<file path="src/rtl/pipe_hazard_ctrl_pkg.sv">
// Shared definitions for the pipeline hazard/forwarding controller:
// forward-select encodings and the memory-wait FSM states.
package pipe_hazard_ctrl_pkg;

  typedef enum logic [1:0] {
    FWD_RF    = 2'd0,
    FWD_MEM   = 2'd1,
    FWD_WB    = 2'd2,
    FWD_WBREG = 2'd3
  } fwd_sel_e;

  typedef enum logic {
    StRun  = 1'b0,
    StWait = 1'b1
  } state_e;

  // A WB-slot producer is read straight from the regfile when it writes through.
  function automatic fwd_sel_e wb_fwd_sel(input bit rf_bypass);
    return rf_bypass ? FWD_RF : FWD_WBREG;
  endfunction

endpackage

</file>
<file path="src/rtl/pipe_hazard_ctrl_if.sv">
// Decode-stage hazard inputs, data-memory handshake and pipeline control outputs.
interface pipe_hazard_ctrl_if #(
  parameter int unsigned REG_AW = 5,
  parameter int unsigned PERF_W = 16
);
  logic              id_valid;
  logic [REG_AW-1:0] id_ra_addr;
  logic [REG_AW-1:0] id_rt_addr;
  logic              id_ra_used;
  logic              id_rt_used;
  logic [REG_AW-1:0] id_wr_addr;
  logic              id_reg_write;
  logic              id_is_load;
  logic              id_mem_acc;
  logic              id_br_taken;
  logic              dm_ready;
  logic              freeze;
  logic              stall_if_id;
  logic              bubble_id_ex;
  logic              flush_if_id;
  logic [1:0]        fwd_ra_sel;
  logic [1:0]        fwd_rt_sel;
  logic [PERF_W-1:0] stall_cnt;
  logic [PERF_W-1:0] freeze_cnt;

  modport master (
    output id_valid, id_ra_addr, id_rt_addr, id_ra_used, id_rt_used, id_wr_addr,
           id_reg_write, id_is_load, id_mem_acc, id_br_taken, dm_ready,
    input  freeze, stall_if_id, bubble_id_ex, flush_if_id, fwd_ra_sel, fwd_rt_sel,
           stall_cnt, freeze_cnt
  );

  modport slave (
    input  id_valid, id_ra_addr, id_rt_addr, id_ra_used, id_rt_used, id_wr_addr,
           id_reg_write, id_is_load, id_mem_acc, id_br_taken, dm_ready,
    output freeze, stall_if_id, bubble_id_ex, flush_if_id, fwd_ra_sel, fwd_rt_sel,
           stall_cnt, freeze_cnt
  );
endinterface

</file>
<file path="src/rtl/pipe_hazard_ctrl_hazard_slot.sv">
// One shadow-scoreboard slot: records an in-flight instruction's destination info.
module pipe_hazard_ctrl_hazard_slot #(
  parameter int unsigned REG_AW = 5
) (
  input  logic              clock,
  input  logic              reset,
  input  logic              hold,
  input  logic              clear,
  input  logic              d_valid,
  input  logic              d_wr,
  input  logic [REG_AW-1:0] d_addr,
  input  logic              d_load,
  input  logic              d_mem,
  output logic              q_valid,
  output logic              q_wr,
  output logic [REG_AW-1:0] q_addr,
  output logic              q_load,
  output logic              q_mem
);

  // Hold wins over clear so a frozen pipe keeps its contents intact.
  always_ff @(posedge clock or negedge reset) begin
    if (!reset) begin
      q_valid <= 1'b0;
      q_wr    <= 1'b0;
      q_addr  <= '0;
      q_load  <= 1'b0;
      q_mem   <= 1'b0;
    end else if (!hold) begin
      if (clear) begin
        q_valid <= 1'b0;
        q_wr    <= 1'b0;
        q_addr  <= '0;
        q_load  <= 1'b0;
        q_mem   <= 1'b0;
      end else begin
        q_valid <= d_valid;
        q_wr    <= d_wr;
        q_addr  <= d_addr;
        q_load  <= d_load;
        q_mem   <= d_mem;
      end
    end
  end

endmodule

</file>
<file path="src/rtl/pipe_hazard_ctrl.sv">
// Hazard/forwarding controller for the 5-stage core: load-use bubbles, branch flush,
// registered forward selects and a pipe freeze while data memory is not ready.
module pipe_hazard_ctrl
  import pipe_hazard_ctrl_pkg::*;
#(
  parameter int unsigned REG_AW    = 5,
  parameter int unsigned RF_BYPASS = 1,
  parameter int unsigned ZERO_REG  = 0,
  parameter int unsigned PERF_W    = 16
) (
  input logic               clock,
  input logic               reset,
  pipe_hazard_ctrl_if.slave bus
);

  logic              ex_valid, ex_wr, ex_load, ex_mem;
  logic              mem_valid, mem_wr, mem_load, mem_mem;
  logic              wb_valid, wb_wr, wb_load, wb_mem;
  logic [REG_AW-1:0] ex_addr, mem_addr, wb_addr;

  state_e            state_q, state_d;
  logic              mem_pending, freeze, load_use, bubble, stall;
  logic              ra_ex, ra_mem, ra_wb, rt_ex, rt_mem, rt_wb;
  fwd_sel_e          ra_sel_d, rt_sel_d;
  logic [1:0]        ra_sel_q, rt_sel_q;
  logic [PERF_W-1:0] stall_cnt_q, freeze_cnt_q;
  logic              unused_wb;

  function automatic logic hit(input logic used, input logic v, input logic wr,
                               input logic [REG_AW-1:0] src, input logic [REG_AW-1:0] dst);
    return used && v && wr && (src == dst) && !((ZERO_REG != 0) && (src == '0));
  endfunction

  // Youngest producer wins.
  function automatic fwd_sel_e pick(input logic h_ex, input logic h_mem, input logic h_wb);
    if (h_ex)  return FWD_MEM;
    if (h_mem) return FWD_WB;
    if (h_wb)  return wb_fwd_sel(RF_BYPASS != 0);
    return FWD_RF;
  endfunction

  pipe_hazard_ctrl_hazard_slot #(.REG_AW(REG_AW)) u_slot_ex (
    .clock  (clock),           .reset  (reset),
    .hold   (freeze),          .clear  (bubble),
    .d_valid(bus.id_valid),    .d_wr   (bus.id_reg_write), .d_addr (bus.id_wr_addr),
    .d_load (bus.id_is_load),  .d_mem  (bus.id_mem_acc),
    .q_valid(ex_valid),        .q_wr   (ex_wr),            .q_addr (ex_addr),
    .q_load (ex_load),         .q_mem  (ex_mem)
  );

  pipe_hazard_ctrl_hazard_slot #(.REG_AW(REG_AW)) u_slot_mem (
    .clock  (clock),     .reset  (reset),
    .hold   (freeze),    .clear  (1'b0),
    .d_valid(ex_valid),  .d_wr   (ex_wr),   .d_addr (ex_addr),
    .d_load (ex_load),   .d_mem  (ex_mem),
    .q_valid(mem_valid), .q_wr   (mem_wr),  .q_addr (mem_addr),
    .q_load (mem_load),  .q_mem  (mem_mem)
  );

  pipe_hazard_ctrl_hazard_slot #(.REG_AW(REG_AW)) u_slot_wb (
    .clock  (clock),     .reset  (reset),
    .hold   (freeze),    .clear  (1'b0),
    .d_valid(mem_valid), .d_wr   (mem_wr),  .d_addr (mem_addr),
    .d_load (mem_load),  .d_mem  (mem_mem),
    .q_valid(wb_valid),  .q_wr   (wb_wr),   .q_addr (wb_addr),
    .q_load (wb_load),   .q_mem  (wb_mem)
  );

  assign unused_wb = wb_load ^ wb_mem;

  assign ra_ex  = hit(bus.id_ra_used, ex_valid,  ex_wr,  bus.id_ra_addr, ex_addr);
  assign ra_mem = hit(bus.id_ra_used, mem_valid, mem_wr, bus.id_ra_addr, mem_addr);
  assign ra_wb  = hit(bus.id_ra_used, wb_valid,  wb_wr,  bus.id_ra_addr, wb_addr);
  assign rt_ex  = hit(bus.id_rt_used, ex_valid,  ex_wr,  bus.id_rt_addr, ex_addr);
  assign rt_mem = hit(bus.id_rt_used, mem_valid, mem_wr, bus.id_rt_addr, mem_addr);
  assign rt_wb  = hit(bus.id_rt_used, wb_valid,  wb_wr,  bus.id_rt_addr, wb_addr);

  assign ra_sel_d = pick(ra_ex, ra_mem, ra_wb);
  assign rt_sel_d = pick(rt_ex, rt_mem, rt_wb);

  // The access stays held in MEM during WAIT, so freeze drops the cycle dm_ready rises.
  assign mem_pending = mem_valid && mem_mem;
  assign freeze      = ((state_q == StWait) || mem_pending) && !bus.dm_ready;
  assign load_use    = (ra_ex || rt_ex) && ex_load;
  assign bubble      = load_use && !freeze;
  assign stall       = freeze || load_use;

  always_comb begin
    state_d = state_q;
    case (state_q)
      StRun:   if (mem_pending && !bus.dm_ready) state_d = StWait;
      StWait:  if (bus.dm_ready) state_d = StRun;
      default: state_d = StRun;
    endcase
  end

  always_ff @(posedge clock or negedge reset) begin
    if (!reset) begin
      state_q      <= StRun;
      ra_sel_q     <= FWD_RF;
      rt_sel_q     <= FWD_RF;
      stall_cnt_q  <= '0;
      freeze_cnt_q <= '0;
    end else begin
      state_q <= state_d;
      if (!freeze) begin
        ra_sel_q <= bubble ? FWD_RF : ra_sel_d;
        rt_sel_q <= bubble ? FWD_RF : rt_sel_d;
      end
      if (bubble && (stall_cnt_q != '1)) stall_cnt_q <= stall_cnt_q + PERF_W'(1);
      if (freeze && (freeze_cnt_q != '1)) freeze_cnt_q <= freeze_cnt_q + PERF_W'(1);
    end
  end

  assign bus.freeze       = freeze;
  assign bus.stall_if_id  = stall;
  assign bus.bubble_id_ex = bubble;
  assign bus.flush_if_id  = bus.id_valid && bus.id_br_taken && !stall;
  assign bus.fwd_ra_sel   = ra_sel_q;
  assign bus.fwd_rt_sel   = rt_sel_q;
  assign bus.stall_cnt    = stall_cnt_q;
  assign bus.freeze_cnt   = freeze_cnt_q;

endmodule

</file>
<file path="src/flat_wrapper.sv">
// flat-port wrapper written by rule: the top's interface ports become plain ports
module pipe_hazard_ctrl_flat import pipe_hazard_ctrl_pkg::*;
#(
  parameter int unsigned REG_AW    = 5,
  parameter int unsigned RF_BYPASS = 1,
  parameter int unsigned ZERO_REG  = 0,
  parameter int unsigned PERF_W    = 16
)
  (clock, reset, bus_id_valid, bus_id_ra_addr, bus_id_rt_addr, bus_id_ra_used, bus_id_rt_used, bus_id_wr_addr, bus_id_reg_write, bus_id_is_load, bus_id_mem_acc, bus_id_br_taken, bus_dm_ready, bus_freeze, bus_stall_if_id, bus_bubble_id_ex, bus_flush_if_id, bus_fwd_ra_sel, bus_fwd_rt_sel, bus_stall_cnt, bus_freeze_cnt);
  pipe_hazard_ctrl_if #(.REG_AW(REG_AW), .PERF_W(PERF_W)) bus_i ();
  input logic clock;
  input logic reset;
  input wire logic [$bits(bus_i.id_valid)-1:0] bus_id_valid;
  input wire logic [$bits(bus_i.id_ra_addr)-1:0] bus_id_ra_addr;
  input wire logic [$bits(bus_i.id_rt_addr)-1:0] bus_id_rt_addr;
  input wire logic [$bits(bus_i.id_ra_used)-1:0] bus_id_ra_used;
  input wire logic [$bits(bus_i.id_rt_used)-1:0] bus_id_rt_used;
  input wire logic [$bits(bus_i.id_wr_addr)-1:0] bus_id_wr_addr;
  input wire logic [$bits(bus_i.id_reg_write)-1:0] bus_id_reg_write;
  input wire logic [$bits(bus_i.id_is_load)-1:0] bus_id_is_load;
  input wire logic [$bits(bus_i.id_mem_acc)-1:0] bus_id_mem_acc;
  input wire logic [$bits(bus_i.id_br_taken)-1:0] bus_id_br_taken;
  input wire logic [$bits(bus_i.dm_ready)-1:0] bus_dm_ready;
  output wire logic [$bits(bus_i.freeze)-1:0] bus_freeze;
  output wire logic [$bits(bus_i.stall_if_id)-1:0] bus_stall_if_id;
  output wire logic [$bits(bus_i.bubble_id_ex)-1:0] bus_bubble_id_ex;
  output wire logic [$bits(bus_i.flush_if_id)-1:0] bus_flush_if_id;
  output wire logic [$bits(bus_i.fwd_ra_sel)-1:0] bus_fwd_ra_sel;
  output wire logic [$bits(bus_i.fwd_rt_sel)-1:0] bus_fwd_rt_sel;
  output wire logic [$bits(bus_i.stall_cnt)-1:0] bus_stall_cnt;
  output wire logic [$bits(bus_i.freeze_cnt)-1:0] bus_freeze_cnt;
  assign bus_i.id_valid = bus_id_valid;
  assign bus_i.id_ra_addr = bus_id_ra_addr;
  assign bus_i.id_rt_addr = bus_id_rt_addr;
  assign bus_i.id_ra_used = bus_id_ra_used;
  assign bus_i.id_rt_used = bus_id_rt_used;
  assign bus_i.id_wr_addr = bus_id_wr_addr;
  assign bus_i.id_reg_write = bus_id_reg_write;
  assign bus_i.id_is_load = bus_id_is_load;
  assign bus_i.id_mem_acc = bus_id_mem_acc;
  assign bus_i.id_br_taken = bus_id_br_taken;
  assign bus_i.dm_ready = bus_dm_ready;
  assign bus_freeze = bus_i.freeze;
  assign bus_stall_if_id = bus_i.stall_if_id;
  assign bus_bubble_id_ex = bus_i.bubble_id_ex;
  assign bus_flush_if_id = bus_i.flush_if_id;
  assign bus_fwd_ra_sel = bus_i.fwd_ra_sel;
  assign bus_fwd_rt_sel = bus_i.fwd_rt_sel;
  assign bus_stall_cnt = bus_i.stall_cnt;
  assign bus_freeze_cnt = bus_i.freeze_cnt;
  pipe_hazard_ctrl #(.REG_AW(REG_AW), .RF_BYPASS(RF_BYPASS), .ZERO_REG(ZERO_REG), .PERF_W(PERF_W)) u_core (.clock(clock), .reset(reset), .bus(bus_i));
endmodule
</file>
<file path="config.mk">
export PLATFORM = asap7
export DESIGN_NAME = pipe_hazard_ctrl_flat
export DESIGN_NICKNAME = d
export VERILOG_FILES = /design/src/rtl/pipe_hazard_ctrl_pkg.sv /design/src/rtl/pipe_hazard_ctrl_if.sv /design/src/rtl/pipe_hazard_ctrl_hazard_slot.sv /design/src/rtl/pipe_hazard_ctrl.sv /design/src/flat_wrapper.sv
export SDC_FILE = /design/constraint.sdc
export NUM_CORES = 1
export LEC_CHECK = 0
export ABC_CLOCK_PERIOD_IN_PS = 256
export BUFFER_PORTS_ARGS = -buffer_cell BUFx2_ASAP7_75t_R
export CAP_MARGIN = 5
export CORE_AREA = 1 1 8.9 14.9
export CORNER = BC
export CTS_CLUSTER_SIZE = 14
export DETAILED_ROUTE_END_ITERATION = 16
export DIE_AREA = 0 0 9.9 15.9
export SYNTH_ARGS = -nofsm -noshare
export SYNTH_HDL_FRONTEND = slang
export SYNTH_SLANG_ARGS = --single-unit
</file>
<file path="constraint.sdc">
# times in ps, capacitances in fF
create_clock -name clock -period 256 [get_ports clock]
set_input_delay 12.8 -clock clock [delete_from_list [all_inputs] [get_ports clock]]
set_output_delay 12.8 -clock clock [all_outputs]
set_load 5 [all_outputs]
</file>
Word level (Yosys, flattened, before mapping)
Cells that the tools add are included.

word-level totals
  flip-flop bits (word level) = 61
  latch bits = 0
  RAM bits = 0
  memory bits (read-only) = 0
  input bits = 25
  output and inout bits = 40
  memories = 0

cells by class
  add/subtract/negate cells = 2
  multipliers = 0
  div/mod/pow operators = 0
  order comparisons = 0
  eq/ne operators = 8
  shift operators = 0
  multiplexer cells = 34
  bitwise operators = 1
  reductions and logical operators = 33

operators by type and width
  cell                   number
  $add 16x1->16 const B  2
  $ne 16x16->1 const B   2
  $eq 5x5->1             6
  $mux 2                 14
  $logic_and 1x1->1      27
  $mux 1                 18
  $mux 5                 1
  $logic_not 1->1        3
  $logic_or 1x1->1       3
  $pmux 1 s2             1
  $not 1->1              1

Longest topological paths before layout
Gate-level depths: netlist (run 1).

  word-level depth = 11
  depth in mapped cells = 8
  depth with buffers taken out = 6

Hierarchy
A second synthesis (run 1) with hierarchy kept.

unflattened totals
  cell total of the unflattened synthesis = 296
  area total of the unflattened synthesis = 43.915 um^2

by module, submodules not included
  module                        instances  cells each  area an instance (um^2)
  pipe_hazard_ctrl              1          216         31.930
  pipe_hazard_ctrl_hazard_slot  2          40          5.992

Least setup slack after synthesis (run 1)
Ideal clock, no wire load.

  path type = flip-flop to flip-flop
  start = register u_core.stall_cnt_q[6] (netlist: u_core.bus.stall_cnt[6])
  end = register u_core.stall_cnt_q[7] (netlist: u_core.bus.stall_cnt[7])
  setup time = 15.5 ps
  data arrival time = 206.3 ps
  data required time = 240.5 ps
  path slack = 34.2 ps
  stages on the path, launching flop included = 7
  path buffers = 1
  period minus slack after synthesis = 221.8 ps
  cell sequence = DFFASRHQNx1 OR3x4 OR4x1 OR5x1 BUFx6f AND4x2 XNOR2x1

on the way
  longest elaborated chain between the ends = 2
  elaborated cells between the ends (all ways) = 3
  classes of those cells = 1 x add/sub; 1 x eq/ne; 1 x reduce/logical

ends and longest elaborated chain
  what                                                                   RTL line                 RTL
  start, declared                                                        pipe_hazard_ctrl.sv:26   logic [PERF_W-1:0] stall_cnt_q, freeze_cnt_q;
  start signal, assigned                                                 pipe_hazard_ctrl.sv:110  if (bubble && (stall_cnt_q != '1)) stall_cnt_q <= stall_cnt_q + PERF_W'(1);
  parallel branches: the longest is 2 deep, another holds $add 16x1->16  --

Parallel ways; which one is timed is not known.
A chain may end at the register's enable or synchronous reset.

Worst setup path in the final report (run 1)
  start = register u_core.u_slot_ex.q_addr[3]
  end = output bus_stall_if_id

on the way
  longest elaborated chain between the ends = 5
  elaborated cells between the ends (all ways) = 7
  classes of those cells = 2 x eq/ne; 5 x reduce/logical

ends and longest elaborated chain
  what                    RTL line                            RTL
  start, declared         pipe_hazard_ctrl_hazard_slot.sv:16  output logic [REG_AW-1:0] q_addr,
  start signal, assigned  pipe_hazard_ctrl_hazard_slot.sv:39  q_addr <= d_addr;
  $eq 5x5->1              pipe_hazard_ctrl.sv:31              return used && v && wr && (src == dst) && !((ZERO_REG != 0) && (src == '0));
  $logic_and 1x1->1       pipe_hazard_ctrl.sv:31
  $logic_or 1x1->1 (*)    pipe_hazard_ctrl.sv:84              assign load_use = (ra_ex || rt_ex) && ex_load;
  $logic_and 1x1->1 (*)   pipe_hazard_ctrl.sv:84
  $logic_or 1x1->1 (*)    pipe_hazard_ctrl.sv:86              assign stall = freeze || load_use;
  end, declared           flat_wrapper.sv:25                  output wire logic [$bits(bus_i.stall_if_id)-1:0] bus_stall_if_id;

Every way passes the cells marked *; elsewhere a longest branch is shown, timed or not.

==> impl_metrics.toml, run 1 <==
[finish]
area_growth_pct = 31.72
drive_gt1_share_pct = 41.61
n_antenna_cell = 0
nets = 459

[setup_path]
critPathTopFamily = "flip-flops"
cp_data_arrival_time_ps = 237
cp_num_cells = 6
crit_path_top_delay_cell = "DFFASRHQNx1"
path_max_fanout = 5
cp-startpoint = "u_core.u_slot_ex.q_addr[3]"
critPathBufInv = 2
r2r_start = "u_core.u_slot_ex.q_addr[3]"
cp_cell_sequence = "XOR2x2 -> AND5x1 -> AO32x2 -> NOR2x2 -> INVx2 -> BUFx3"
end_kind = "output port"
r2r_cells = 7
required_ps = 243
max_stage_delay_ps = 52
path_class = "reg -> out"
start_kind = "flop"

[detailed_routing]
drt_pass1_iterations = 3
drtAntennaViolNets = 0
vias = 2991
wire_per_inst_um = 1.555
drc_errors = 0
viasPerCell = 5.570
drt-initial-drc-count = 59
wl_um = 835
dr_wl_m3_um = 446
m4WireLength_um = 70
wl_m2_um = 288

[clock_tree]
clk-insertion-delay-late_ps = 45
cts_tree = "done"
cts.clk_slew.worst_paths_ps = 23
cts_root_buf = "BUFx4"
clkSinkCount = 54
numCtsBuffers = 5
cts_buffer_depth = 2
htreeDepth = 2

[die]
die_area_sq_um = 157.4
die_x_um = 9.900
floorplan.initialDensity_pct = 39.82
coreArea_sq_um = 107.8
io_pins = 65
row_count = 51
chipHeight_um = 15.90

[timing]
fin_setup_tns_ps = 0
period_share_pct = 97.75
holdWs_ps = -2.549
rsz0062_at_grt = "yes"
fin_crit_ps = 250.2
fmax_mhz = 3996
clock_skew_ps = 3.423
hold_viol = 2
setup_slack_ps = 5.763
final_max_slew_viol_count = 0
setup_viol = 0
slew_headroom_pct = 40.64
worst_slew_pin_slew_ps = 189.9

[outcome]
violations = "hold timing"
outcome = "finished, violations left"

[synthesis]
ys_ff_latch = 54
synth_common_cells = "DFFASRHQNx1, INVx1, XNOR2x1"
synthFlopType = "DFFASRHQNx1"
synth_area_per_cell_sq_um = 0.1545
synth_area_sq_um = 42.94
synth_top_area_share_pct = 47.67
synth_top_cells_by_area = "DFFASRHQNx1, XNOR2x1, INVx1, XOR2x2, XNOR2x2"
netlist_instances = 278
yosys_warnings = 1
ys_seq_area_share_pct = 47.67
synthArstFlopShare_pct = 100.0
synth_most_common_cell = "DFFASRHQNx1"
yosysTopAreaCell = "DFFASRHQNx1"
synth_cell_types = 36

[grt]
grt_pass1_vias = 2923
grt_max_degree = 55
grt_pass1_wl_um = 1353
grt.overflow.total = 0
track_usage_pct = 6.701

[pwr]
p_seq_share_pct = 37.1
switchingPower_w = 0.0005721
pwr-share-clk_pct = 13.9
p_leak_nw = 31.40
p_total_w = 0.001435
combPwrFrac_pct = 49.0
intPower_w = 0.0008630
vdd_drop_max_v = 0.005241
power.density_nw_per_um2 = 25380
sw_frac_of_total_pct = 39.87

[placement]
gp_congestion = 0.5449
port_buffers = 64
dp_hpwl_um = 627.1
place_ws_ps = 22.74

[worst_hold_path]
min_path_type = "in -> async"

[flow_run]
drv_cap = 0
==> power groups by stage <==
stage                     Clock, W  Sequential (W)  Combinational, W
final                     0.000199        0.000533          0.000703
after floorplan                  0        0.000535          0.000545
after global routing      0.000209        0.000541          0.000732
after detailed placement         0        0.000547          0.000669
after CTS                 0.000201        0.000534          0.000698
after global placement           0        0.000546          0.000668
==> cells in the final DEF, fill, tap and decap left out, types with 4 or more instances in the layout <==
cell type    count
AND2x2           9
AND3x1           8
AND3x2           5
AND4x2           9
AND5x1           6
AO21x1           4
AO22x1           9
BUFx2           88
BUFx3           15
BUFx4            5
DFFASRHQNx1     54
INVx1           49
NAND2x1         12
NOR2x1          12
OA21x2          10
OR2x2            4
OR3x1            5
OR4x1            5
OR5x1            4
TIEHIx1         54
XNOR2x1         14
XNOR2x2         11
XOR2x2          12
==> cell type report <==
type                       instances  area, sq um
inverter                          51        2.260
tap                              102        2.974
sequential                        54        20.47
clock buffer                       7       0.9185
timing repair buffer             105        7.990
fill                             598        51.26
clock inverter                     1      0.08748
multi-input combinational        163        19.49
tie                               54        2.362
==> logic make-up after synthesis <==
logic type,Yosys count,share of synthesized area (%)
simple gates,89,20.78
xor+xnor,37,14.30
other cells,1,0.1019
compound gates,37,10.15
flops,54,47.67
buf+inv,60,6.995
==> path summary, 6_finish.rpt <==
path | slack [ps] | to
setup / recovery | 6 | bus_stall_if_id
hold / removal | -3 | u_core.bus.stall_cnt[0]
setup reg to reg | 18 | u_core.bus.stall_cnt[12]
hold reg to reg | 39 | u_core.bus.fwd_ra_sel[0]
max in group asynchronous | 218 | u_core.bus.freeze_cnt[7]
min in group clock | 0.9 | u_core.u_slot_ex.q_mem
==> per-layer routing <==
layer | GRT usage, % | part of all wire [%]
M7 | 0 | 0
M2 | 12.54 | 34
M3 | 15.18 | 53
M5 | 2.182 | 3.6
M4 | 2.583 | 8.4
M6 | 0 | 0
==> worst register-to-register path, stage delays in order, from the launching register on <==
cell         delay [ps]
DFFASRHQNx1          52
XOR2x2               28
AND5x1               33
AO32x2               30
BUFx6f               15
BUFx3                19
AND4x2               30
XNOR2x1              16
==> state kept, by name, summed over array words and instances (netlist names) <==
| signal | flops |
|---|---|
| u_core.bus.freeze_cnt | 16 |
| u_core.bus.fwd_ra_sel | 2 |
| u_core.bus.fwd_rt_sel | 2 |
| u_core.bus.stall_cnt | 16 |
| u_core.state_q | 1 |
| u_core.u_slot_ex.q_addr | 5 |
| u_core.u_slot_ex.q_load | 1 |
| u_core.u_slot_ex.q_mem | 1 |
| u_core.u_slot_ex.q_valid | 1 |
| u_core.u_slot_ex.q_wr | 1 |
| u_core.u_slot_mem.q_addr | 5 |
| u_core.u_slot_mem.q_mem | 1 |
| u_core.u_slot_mem.q_valid | 1 |
| u_core.u_slot_mem.q_wr | 1 |
==> repair_timing <==
item,4_1_cts,5_1_grt
hold endpoints to repair,11,3
pin swaps,1,2
endpoints found under the setup margin,4,3
resized for setup,7,1
setup buffers,4,2
hold buffers,23,3
gates cloned,0,0
==> through the flow <==
| stage | util, % | cells | area, sq um | hold slack [ps] |
|---|---|---|---|---|
| 2_1_floorplan | - | 331 | 45.26 | -4.104 |
| 3_3_place_gp | 49.09 | 497 | 52.93 | 26.35 |
| 3_5_place_dp | 49.09 | 497 | 52.93 | 26.53 |
| 4_1_cts | 52.08 | 532 | 56.15 | 0.2525 |
| 5_1_grt | 52.45 | 537 | 56.56 | 0.2442 |
| 6_report | 52.45 | 537 | 56.56 | -2.549 |
Note: power is estimated with default switching activity, not from simulation.
==> inputs of run 2 (changes only) <==
CAP_MARGIN = unset   (was 5)
HOLD_SLACK_MARGIN = 8.0   (was unset)
==> impl_metrics.toml, run 2 (same netlist as run 1, synthesis figures left out) <==
[setup_path]
cp_data_arrival_time_ps = 237
required_ps = 243
r2r_start = "u_core.u_slot_ex.q_addr[3]"
path_max_fanout = 5
path_class = "reg -> out"
start_kind = "flop"
crit_path_top_delay_cell = "DFFASRHQNx1"
reg2reg_to = "u_core.bus.stall_cnt[13]"
end_kind = "output port"
rrSetupSlack_ps = 18
max_stage_delay_ps = 52
r2r_cells = 7
cp_cell_sequence = "XOR2x2 -> AND5x1 -> AO32x2 -> NOR2x2 -> INVx2 -> BUFx3"

[detailed_routing]
drc_errors = 0
vias = 3042
m4WireLength_um = 66
viasPerCell = 5.582
drt_pass1_iterations = 3
drt-initial-drc-count = 43
wire_per_inst_um = 1.543
wl_um = 841
dr_wl_m3_um = 455
drtAntennaViolNets = 0
wl_m2_um = 287

[timing]
hold_viol = 0
holdWs_ps = 9.123
fmax_mhz = 3998
fin_crit_ps = 250.1
worst_slew_pin_slew_ps = 187.7
rsz0062_at_grt = "yes"
slew_headroom_pct = 41.35
clock_skew_ps = 3.632
final_max_slew_viol_count = 0
setup_viol = 0
period_share_pct = 97.71

[finish]
final_cell_mix = "BUFx2, DFFASRHQNx1, TIEHIx1"
drive_gt1_share_pct = 42.66
area_growth_pct = 33.14
final_cell_area_sq_um = 57.17
layout_commonest_cell = "BUFx2"
fillers = 594
multiInputGateArea_sq_um = 19.52
final_core_util_pct = 53.02
n_antenna_cell = 0
regArea_sq_um = 20.47
nets = 467

[grt]
grt_max_degree = 55
track_usage_pct = 6.746
grt.overflow.total = 0
grt_pass1_vias = 3025
grt_pass1_wl_um = 1361

[die]
die_x_um = 9.900
chipHeight_um = 15.90
coreArea_sq_um = 107.8
floorplan.initialDensity_pct = 39.82
io_pins = 65
row_count = 51
die_area_sq_um = 157.4

[clock_tree]
cts_buffer_depth = 2
numCtsBuffers = 5
cts_tree = "done"
clk-insertion-delay-late_ps = 45
cts.clk_slew.worst_paths_ps = 23
clkSinkCount = 54
htreeDepth = 2
cts_root_buf = "BUFx4"

[placement]
port_buffers = 64
post_dp_cell_area_sq_um = 52.93
dp_hpwl_um = 627.1
gp_congestion = 0.5449

[worst_hold_path]
min_path_type = "in -> async"

[pwr]
p_leak_nw = 31.90
vdd_drop_max_v = 0.005276
power.density_nw_per_um2 = 25400

[outcome]
outcome = "finished clean"

[flow_run]
drv_cap = 0
==> run 2: cell type report <==
cell class,instances,area share (%)
Clock inverter,1,0.1530
Clock buffer,7,1.607
Tap cell,102,5.203
Sequential cell,54,35.81
Multi-Input combinational cell,163,34.15
Inverter,51,3.953
Tie cell,54,4.132
Timing Repair Buffer,113,15.00
==> run 2: where the power goes <==
part           internal [W]  switching (W)
registers          0.000427       0.000106
logic              0.000356       0.000365
clock network     0.0000937       0.000105
total              0.000876       0.000576
==> run 2: worst max-delay path: cells and delay by family (launching register included) <==
family,cells,cell delay (ps)
xor+xnor,1,28
buf+inv,2,33
flops,1,52
compound gates,1,30
simple gates,2,48
==> run 2: repair_timing <==
| action | CTS | global route |
|---|---|---|
| setup endpoints to repair | 4 | 4 |
| hold buffers | 34 | 0 |
| setup buffers | 4 | 2 |
| pin swaps | 1 | 1 |
| cloned | 0 | 0 |
| hold endpoints to repair | 26 | 0 |
| resized for setup | 7 | 2 |
==> run 2: worst max path at each step <==
stage,from,cells after the start,end
2_1_floorplan,u_core.bus.stall_cnt[6],6,u_core.bus.stall_cnt[7]
3_3_place_gp,u_core.bus.stall_cnt[11],5,u_core.bus.stall_cnt[13]
3_5_place_dp,u_core.bus.stall_cnt[11],5,u_core.bus.stall_cnt[9]
4_1_cts,u_core.u_slot_ex.q_addr[3],6,bus_flush_if_id
5_1_grt,u_core.u_slot_ex.q_addr[3],6,bus_stall_if_id
6_report,u_core.u_slot_ex.q_addr[3],6,bus_stall_if_id
==> run 2: stage by stage <==
| stage | setup slack (ps) | cells | total power [W] | setup TNS (ps) |
|---|---|---|---|---|
| floorplan | 34.19 | 331 | 0.001080 | 0 |
| global placement | 24.56 | 497 | 0.001213 | 0 |
| detailed placement | 22.74 | 497 | 0.001216 | 0 |
| CTS | 0.2136 | 543 | 0.001450 | 0 |
| global route | -1.572 | 545 | 0.001500 | -2.046 |
| finish | 5.862 | 545 | 0.001452 | 0 |
==> run 2: routing by layer <==
| layer | vias to the layer above | track usage (%) | share of wire (%) |
|---|---|---|---|
| M7 | - | 0 | 0 |
| M6 | 0 | 0 | 0 |
| M5 | 0 | 2.182 | 3.7 |
| M4 | 34 | 2.531 | 7.8 |
| M3 | 131 | 15.79 | 54 |
| M2 | 1703 | 12.09 | 34 |
| M1 | 1174 | - | - |
==> inputs of run 3 (changes only) <==
ABC_CLOCK_PERIOD_IN_PS = 235   (was 256)
GPL_TIMING_DRIVEN = 0   (was unset)
clock period = 235 ps   (was 256 ps; I/O delays follow)
==> impl_metrics.toml, run 3 (same netlist as run 1, synthesis figures left out) <==
[timing]
fmax_mhz = 3920
fin_crit_ps = 255.1
setup_viol = 3
period_share_pct = 108.5
final_max_slew_viol_count = 0
rsz0062_at_grt = "yes"
clock_skew_ps = 2.974
setup_slack_ps = -20.08
slew_headroom_pct = 40.61
worst_slew_pin_slew_ps = 190.0
hold_viol = 0

[finish]
fillers = 565
drive_gt1_share_pct = 43.53
final_core_util_pct = 53.93
multiInputGateArea_sq_um = 19.83
layout_commonest_cell = "BUFx2"
final_cell_mix = "BUFx2, DFFASRHQNx1, TIEHIx1"
final_cells = 550
nets = 474
regArea_sq_um = 20.47
area_growth_pct = 35.42
n_antenna_cell = 0

[setup_path]
required_ps = 223
path_max_fanout = 3
path_class = "reg -> out"
start_kind = "flop"
end_kind = "output port"
rrSetupSlack_ps = 6
cp_data_arrival_time_ps = 243

[detailed_routing]
drt-initial-drc-count = 48
wire_per_inst_um = 1.587
drtAntennaViolNets = 0
drt_pass1_iterations = 3
vias = 3085
viasPerCell = 5.609
drc_errors = 0
wl_um = 873

[grt]
grt_util_m4_pct = 2.557
grt.overflow.total = 0
grt_pass1_wl_um = 1428
grt.m3_usage_pct = 16.42
track_usage_pct = 7.081
gr-max-usage-layer = "M3"
m2_usage_pct = 12.90
grt_max_degree = 55
grt_pass1_vias = 3063

[pwr]
power.density_nw_per_um2 = 27010
vdd_drop_max_v = 0.004880
p_leak_nw = 32.93

[die]
die_x_um = 9.900
floorplan.initialDensity_pct = 39.82
row_count = 51
io_pins = 65
die_area_sq_um = 157.4
chipHeight_um = 15.90
coreArea_sq_um = 107.8

[clock_tree]
clkSinkCount = 54
cts.clk_slew.worst_paths_ps = 21
numCtsBuffers = 5
cts_tree = "done"
cts_root_buf = "BUFx4"
cts_buffer_depth = 2
clk-insertion-delay-late_ps = 44
htreeDepth = 2

[placement]
dp_cells = 497
dp_hpwl_um = 647.1
place_ws_ps = -2.717
port_buffers = 64
gp_congestion = 0.5471

[worst_hold_path]
min_path_type = "in -> async"

[outcome]
outcome = "finished, violations left"
violations = "setup timing"

[flow_run]
drv_cap = 0
[run 3: cell count changes in the layout (fill, tap and decap cells not counted), sizes merged]
cell	before	now
BUF	120	126
INV	52	51
[run 3: layout make-up]
type	count	area share [%]
Sequential cell	54	35.21
Timing Repair Buffer	112	14.72
Buffer	8	1.655
Clock buffer	6	1.179
Tap cell	102	5.115
Inverter	51	3.962
Multi-Input combinational cell	163	34.10
Tie cell	54	4.062
[run 3: repair_timing]
item                                    CTS  global route
endpoints found under the setup margin    8            14
hold buffers                             35             0
endpoints found under the hold margin    27             0
setup buffers                             9             4
pin swaps                                 7             2
resized for setup                        27             1
[run 3: power by group]
group | switching, W | internal [W]
combinational | 0.000408 | 0.000406
sequential | 0.000117 | 0.000465
clock | 0.000103 | 0.0000708
[run 3: worst paths after layout]
check,from,endpoint,depth (start not counted)
worst max register to register,u_core.bus.stall_cnt[7],u_core.bus.stall_cnt[9],6
worst min-delay path,reset,u_core.bus.stall_cnt[3],2
min in group clock,bus_id_wr_addr[4],u_core.u_slot_ex.q_addr[4],5
max in group asynchronous,reset,u_core.bus.freeze_cnt[8],2
worst max-delay path,u_core.u_slot_ex.q_addr[3],bus_flush_if_id,8
worst min register to register,u_core.bus.fwd_ra_sel[0],u_core.bus.fwd_ra_sel[0],1
[run 3: critical path, cell delays in order (launching register included)]
cell,delay [ps]
DFFASRHQNx1,52
XOR2x2,29
AND5x2,30
AO32x1,21
BUFx6f,15
NOR2x2,9
BUFx6f,14
AND3x1,11
BUFx3,17
[run 3: metal layers]
layer / routed length (um) / vias up
M1: - / 1182
M2: 296 / 1725
M3: 482 / 144
M4: 64 / 34
M5: 29 / 0
M6: 0 / 0
M7: 0 / -
[run 3: per-stage QoR]
step	cell area [sq um]	power [W]	hold WS, ps	TNS [ps]
finish	58.15	0.001570	9.279	-47.53
CTS	57.88	0.001572	11.28	-50.84
floorplan	45.26	0.001176	-5.154	0
detailed placement	52.90	0.001327	25.52	-2.717
global placement	52.90	0.001322	25.33	-2.529
global route	58.15	0.001623	10.58	-63.33
